## src/rtl/sc_fifo_xp.sv

```systemverilog
// sc_fifo_xp: parametrised single-clock FIFO with guarded read/write,
// programmable almost-full/almost-empty levels and a registered output
// stage. FWFT=0 gives a standard registered read; FWFT=1 gives
// first-word-fall-through. Defining SC_FIFO_XP_ERR_EN adds sticky
// overflow/underflow flags; otherwise those outputs are tied low.
module sc_fifo_xp #(
  parameter int AW     = 5,
  parameter int DW     = 64,
  parameter int AF_LVL = 22,
  parameter int AE_LVL = 5,
  parameter int FWFT   = 1
) (
  input  logic          clk,
  input  logic          rst,
  input  logic [DW-1:0] din,
  input  logic          wr,
  output logic          full,
  output logic          almost_full,
  input  logic          rd,
  output logic [DW-1:0] dout,
  output logic          dout_vld,
  output logic          empty,
  output logic          almost_empty,
  output logic [AW:0]   fifo_cntr,
  input  logic          err_clr,
  output logic          overflow,
  output logic          underflow
);

  localparam int          DEPTH   = 2 ** AW;
  localparam logic [AW:0] DEPTH_C = (AW + 1)'(DEPTH);
  localparam logic [AW:0] AF_C    = (AW + 1)'(AF_LVL);
  localparam logic [AW:0] AE_C    = (AW + 1)'(AE_LVL);
  localparam logic [AW:0] CNT_ONE = (AW + 1)'(1);
  localparam logic [AW-1:0] PTR_ONE = AW'(1);

  logic [DW-1:0] mem [DEPTH];
  logic [AW-1:0] wr_ptr;
  logic [AW-1:0] rd_ptr;
  logic [AW:0]   cntr;
  logic [AW:0]   mem_cntr;
  // In FWFT mode this is the output-stage valid flag; in standard mode it
  // is the one-cycle pulse that marks freshly loaded dout.
  logic          out_vld;
  logic          wr_acc;
  logic          rd_acc;
  logic          mem_rd;

  assign full         = (cntr == DEPTH_C);
  assign almost_full  = (cntr >= AF_C);
  assign almost_empty = (cntr <= AE_C);
  assign empty        = (FWFT != 0) ? ~out_vld : (cntr == '0);
  assign fifo_cntr    = cntr;
  assign dout_vld     = out_vld;

  assign wr_acc = wr & ~full;
  assign rd_acc = rd & ~empty;

  // Words still sitting in memory: the FWFT stage word is counted in cntr
  // but has already left the array.
  assign mem_cntr = (FWFT != 0) ? (cntr - {{AW{1'b0}}, out_vld}) : cntr;

  // FWFT refills the stage whenever it is empty or being consumed; standard
  // mode only reads memory on an accepted read.
  assign mem_rd = (FWFT != 0) ? ((~out_vld | rd_acc) & (mem_cntr != '0)) : rd_acc;

  // Storage array; contents are deliberately not reset.
  always_ff @(posedge clk) begin
    if (wr_acc && !rst) begin
      mem[wr_ptr] <= din;
    end
  end

  // Pointer and occupancy bookkeeping.
  always_ff @(posedge clk) begin
    if (rst) begin
      wr_ptr <= '0;
      rd_ptr <= '0;
      cntr   <= '0;
    end else begin
      if (wr_acc) begin
        wr_ptr <= wr_ptr + PTR_ONE;
      end
      if (mem_rd) begin
        rd_ptr <= rd_ptr + PTR_ONE;
      end
      case ({wr_acc, rd_acc})
        2'b10:   cntr <= cntr + CNT_ONE;
        2'b01:   cntr <= cntr - CNT_ONE;
        default: cntr <= cntr;
      endcase
    end
  end

  // Registered output stage: data register plus its valid/pulse flag.
  always_ff @(posedge clk) begin
    if (rst) begin
      dout    <= '0;
      out_vld <= 1'b0;
    end else begin
      if (mem_rd) begin
        dout <= mem[rd_ptr];
      end
      if (FWFT != 0) begin
        if (mem_rd) begin
          out_vld <= 1'b1;
        end else if (rd_acc) begin
          out_vld <= 1'b0;
        end
      end else begin
        out_vld <= rd_acc;
      end
    end
  end

`ifdef SC_FIFO_XP_ERR_EN
  // Sticky error flags; a new error in the same cycle beats err_clr.
  always_ff @(posedge clk) begin
    if (rst) begin
      overflow  <= 1'b0;
      underflow <= 1'b0;
    end else begin
      if (wr && full) begin
        overflow <= 1'b1;
      end else if (err_clr) begin
        overflow <= 1'b0;
      end
      if (rd && empty) begin
        underflow <= 1'b1;
      end else if (err_clr) begin
        underflow <= 1'b0;
      end
    end
  end
`else
  logic unused_err_clr;
  assign unused_err_clr = err_clr;
  assign overflow       = 1'b0;
  assign underflow      = 1'b0;
`endif

endmodule
```

## config.mk

```make
export PLATFORM = asap7
export DESIGN_NAME = sc_fifo_xp
export DESIGN_NICKNAME = d
export VERILOG_FILES = /design/src/rtl/sc_fifo_xp.sv
export SDC_FILE = /design/constraint.sdc
export NUM_CORES = 2
export LEC_CHECK = 0
export BUFFER_PORTS_ARGS = -buffer_cell BUFx2_ASAP7_75t_R
export CORE_ASPECT_RATIO = 1.2
export CORE_UTILIZATION = 61
export CORNER = WC
export DETAILED_ROUTE_END_ITERATION = 8
export PLACE_DENSITY = 0.8
export RECOVER_POWER = 25
export SYNTH_ARGS = -nofsm -noshare
export SYNTH_HDL_FRONTEND = slang
export SYNTH_SLANG_ARGS = --single-unit
```

## constraint.sdc

```tcl
# times in ps, capacitances in fF
create_clock -name clk -period 1170 [get_ports clk]
set_input_delay 234 -clock clk [delete_from_list [all_inputs] [get_ports clk]]
set_output_delay 234 -clock clk [all_outputs]
set_load 1 [all_outputs]
```

**Word-level counts from Yosys, hierarchy flattened**

Memory sizes are Yosys's and may differ from the RTL's. A register that Yosys moved wholly into a read port is not among the register bits.
Cells that the tools add are included.

- Input bits: 69
- Flip-flop bits (word level): 17
- Bits in writable memories: 2048
- Memories: 1

Memories:

| memory | words | width | rd ports | clocked after memory_dff | write ports | line | source |
|---|---|---|---|---|---|---|---|
| mem | 32 | 64 | 1 | 1 | 1 | 37 | `logic [DW-1:0] mem [DEPTH];` |

- Bitwise logic cells: 6
- Add/subtract/negate cells: 5
- $lt $le $gt $ge: 2
- Reduce and logical (&&, ||, !) cells: 5
- Eq/ne operators: 3
- Multiplexer cells: 5

Operator list:

| kind | number |
|---|---|
| $pmux 6 s2 | 1 |
| $add 5x1->5 const B | 2 |
| $add 6x1->6 const B | 1 |
| $eq 6x6->1 const B | 1 |
| $ge 6x5->1 const B | 1 |
| $le 6x3->1 const B | 1 |
| $reduce_bool 6->1 | 1 |
| $sub 6x1->6 | 1 |
| $sub 6x1->6 const B | 1 |
| $mux 1 | 4 |
| $reduce_bool 2->1 | 2 |
| $and 1x1->1 | 3 |
| $eq 2x1->1 const B | 1 |
| $eq 2x2->1 const B | 1 |
| $not 1->1 | 2 |
| $logic_and 1x1->1 | 1 |
| $logic_not 1->1 | 1 |
| $or 1x1->1 | 1 |

**Logic depth before layout (Yosys ltp)**

- Depth in word-level cells: 6
- Depth in mapped cells: 11
- Depth with buffers taken out: 8

**Worst setup path before layout**

No wires, ideal clock.

- Kind: input to register
- Start: in rst
- End: mem mem[15][53]
- Stages: 9
- Buffers on the path: 4
- Setup slack: 523.8 ps
- Data arrival time: 617.9 ps
- Setup time: 28.2 ps
- Path through: BUFx3 -> INVx1 -> BUFx2 -> NAND2x1 -> OR4x2 -> NOR2x2 -> BUFx4f -> BUFx3 -> AO21x2

- Longest elaborated chain between the ends: 4

RTL lines:

| what | line | source |
|---|---|---|
| start, declared | 14 | `input logic rst,` |
| $logic_not 1->1 | 69 | `if (wr_acc && !rst) begin` |
| $logic_and 1x1->1 | 69 |  |
| $mux 1 | 69 |  |
| $mux 1 (not written as such) | 70 | `mem[wr_ptr] <= din;` |
| end, declared | 37 |  |

No other way between the ends.

**Worst setup path in the final report**

- Start: reg wr_ptr[3]
- End: mem mem[21][19]

RTL lines:

| what | line | source |
|---|---|---|
| start, declared | 38 | `logic [AW-1:0] wr_ptr;` |
| start signal, assigned | 82 | `wr_ptr <= wr_ptr + PTR_ONE;` |

No word-level cell before the write port.

==> metrics <==
status complete, but fails checks; failing checks max-slew violations; WL/cell 3.078 um; initial core utilization 61.17%; Core Area 2311 um^2; Hold Violations, Final 0; non-filler cells, final 10,900; grt total ovfl 0; max_slew headroom -96.92%; clock share of power 30.8%; root buf cell BUFx16f; Final WS setup 205.6 ps; # H-tree levels 3; ANT nets after route 0; num ports 146; Worst Hold Slack 77.40 ps; Power Density 3405 nW/um^2; yosys warns 1; actual slew at the worst max-slew pin 630.2 ps; All-Layer GR Usage 15.47%; drt initial violations 2,546; P_int 0.003466 W; DR DRC count 0; CTS tree done; Synth-to-Final Area Change 0.9003%; Tmin final 964.4 ps; synthesized area per cell 0.1285 um^2; clk buf depth 3; die area 2515 um^2; # diodes 0; worst-path maximum fanout 25; post-layout net count 10,390; Routability Congestion 0.5783; RSZ-0062 raised after global routing false; Combinational Power Share 26.6%; Data required, critical path 1286 ps; port buffer count 142; CTS resizes 0; Worst-Skew Late Latency 154 ps; Synth Instances 11,000; Num CTS Buffers 108; Post-DP HPWL 19,200 um; Setup Skew 18.12 ps; part of the cycle the worst path needs 82.43%; Inst Count DP 10,700; height of the die 54.74 um; vias per cell 8.733; Pre-antenna DRT Iters 5; Routed WL 33,560 um; Arr. time, crit path 1080 ps; Reg clk slew, reported paths 23 ps; largest net degree at the start of global routing 113; switching part of the total 28.29%; Setup violations, final 0; sequential area share after synthesis 43.91%; net switching power 0.001375 W; class of the most critical setup path reg -> reg; vias in the first global route 85,100; share of cells above drive strength 1 17.87%; max_cap viols 0; startpoint types flop; fmax 1.037 GHz; Setup TNS 0 ps; #FFs+latches synth 2,129; post-CTS setup buffer count 0; LEAKAGE 17,730 nW; Die Wd 45.95 um; standard-cell rows 195; synthesized area 1414 um^2; CTS sink cnt 2,129; sequential share of power 42.5%; DR vias 95,230; fin. max-slew vios 1,102; hold_buf cts 0; worst hold path type reg -> reg; CP Capture Type flop; Post-Place Setup Slack 212.3 ps; first-pass GRT wire length 49,110 um; maximum VDD drop 1.824 mV; Netlist cell types 44
## layout make-up
| type | count | area [um^2] |
|---|---|---|
| repair buffers | 326 | 28.66 |
| inverters | 637 | 28.14 |
| well taps | 488 | 14.23 |
| clock buffers | 169 | 59.08 |
| clock inverters | 35 | 4.126 |
| multi-input cells | 7118 | 671.4 |
| tie cells | 2 | 0.08748 |
| fillers | 11040 | 884.8 |
| flip-flops and latches | 2129 | 621.0 |
## synth_stat cells
master	instances	share of area [%]
AO21x1	2424	15
DFFHQNx1	2129	44
NOR2x1	1865	12
BUFx2	881	4.5
NAND2x1	694	4.3
INVx1	634	2.0
OA211x2	557	4.6
AND2x2	526	3.3
OR3x1	258	1.6
BUFx3	163	1.0
AND3x1	137	0.85
AOI221x1	121	1.7
OA21x2	118	0.85
OAI21x1	105	0.87
AO221x1	90	0.93
AO33x2	54	0.56
AO21x2	42	0.30
BUFx12f	40	0.74
AO32x1	39	0.32
BUFx6f	23	0.24
OR4x1	15	0.11
AO22x1	11	0.10
AOI22x1	10	0.10
XNOR2x2	10	0.11
BUFx4f	8	0.066
AND4x1	6	0.043
AND5x1	6	0.049
NOR2x2	6	0.062
OR2x2	5	0.031
NOR3x1	4	0.045
AOI21x1	3	0.025
AND2x4	2	0.021
INVx2	2	0.0082
OR5x1	2	0.016
AND4x2	1	0.0082
AO22x2	1	0.010
AO31x2	1	0.016
FAx1	1	0.014
INVx3	1	0.0052
NAND2x2	1	0.010
NAND3x2	1	0.021
OR4x2	1	0.0082
TIELOx1	1	0.0031
XOR2x2	1	0.011
## worst max-delay path, stage by stage, from the launching register on
cell	delay [ps]
DFFHQNx1	116
INVx1	47
OR3x1	46
INVx1	146
NAND2x1	320
BUFx2	178
AO21x1	56
## metrics by stage
stage	total power [W]	instance area, um^2	util [%]
floorplan	0.003245	1414	-
global placement	0.003381	1365	59.05
detailed placement	0.003395	1365	59.05
CTS	0.004839	1428	61.78
global route	0.004956	1427	61.72
finish	0.004858	1427	61.72
## routing by layer
metal	global-route usage [%]	up-vias	routed length (um)
M7	0	-	0
M1	-	35270	-
M2	34.99	52350	10810
M4	4.418	585	5170
M6	0	0	10
M5	2.334	19	784
M3	33.35	7004	16780
## final timing paths
kind,start,endpoint,slack (ps),cells after the start
min,mem[2][59]$_DFFE_PP_,mem[2][59]$_DFFE_PP_,77,1
max reg2reg,wr_ptr[3]$_SDFFE_PP0P_,mem[21][19]$_DFFE_PP_,206,6
min reg2reg,mem[2][59]$_DFFE_PP_,mem[2][59]$_DFFE_PP_,77,1
max,wr_ptr[3]$_SDFFE_PP0P_,mem[21][19]$_DFFE_PP_,206,6
## cell usage in the layout (no fill, tap or decap), types with 13 or more instances in the layout
cell	synthesis	final
AO21x2	42	42
OA211x2	557	557
BUFx3	163	35
AND2x2	526	527
OAI21x1	105	105
AO21x1	2424	2424
AO33x2	54	54
OR3x1	258	258
AO221x1	90	90
NOR2x1	1865	1869
BUFx5	0	43
OR4x1	15	16
DFFHQNx1	2129	2124
AOI221x1	121	121
BUFx24	0	121
AND3x1	137	137
BUFx6f	23	31
BUFx4f	8	16
INVx1	634	630
NAND2x1	694	695
OA21x2	118	118
INVx3	1	21
BUFx10	0	13
BUFx2	881	234
AO32x1	39	39
## power by group through the flow
stage / Clock [W] / Sequential (W) / Combinational [W]
after CTS: 0.00149 / 0.00207 / 0.00128
after global routing: 0.00154 / 0.00207 / 0.00134
after floorplan: 0 / 0.00210 / 0.00114
after detailed placement: 0 / 0.00212 / 0.00127
final: 0.00150 / 0.00207 / 0.00129
after global placement: 0 / 0.00212 / 0.00126
## cells by family after synthesis
group	synth area share, %
adders and majority gates	0.01444
DFF	43.91
and+or+nand+nor	21.95
AOI/OAI and AO/OA	25.42
buffers and inverters	8.571
other	0.003094
xor gates and xnor gates	0.1248
## state kept, by name, summed over array words and instances, names as in the netlist
register / count
dout: 64
dout_vld: 1
fifo_cntr: 6
rd_ptr: 5
mem: 2048
wr_ptr: 5
Power figures use the tool's default switching activity.
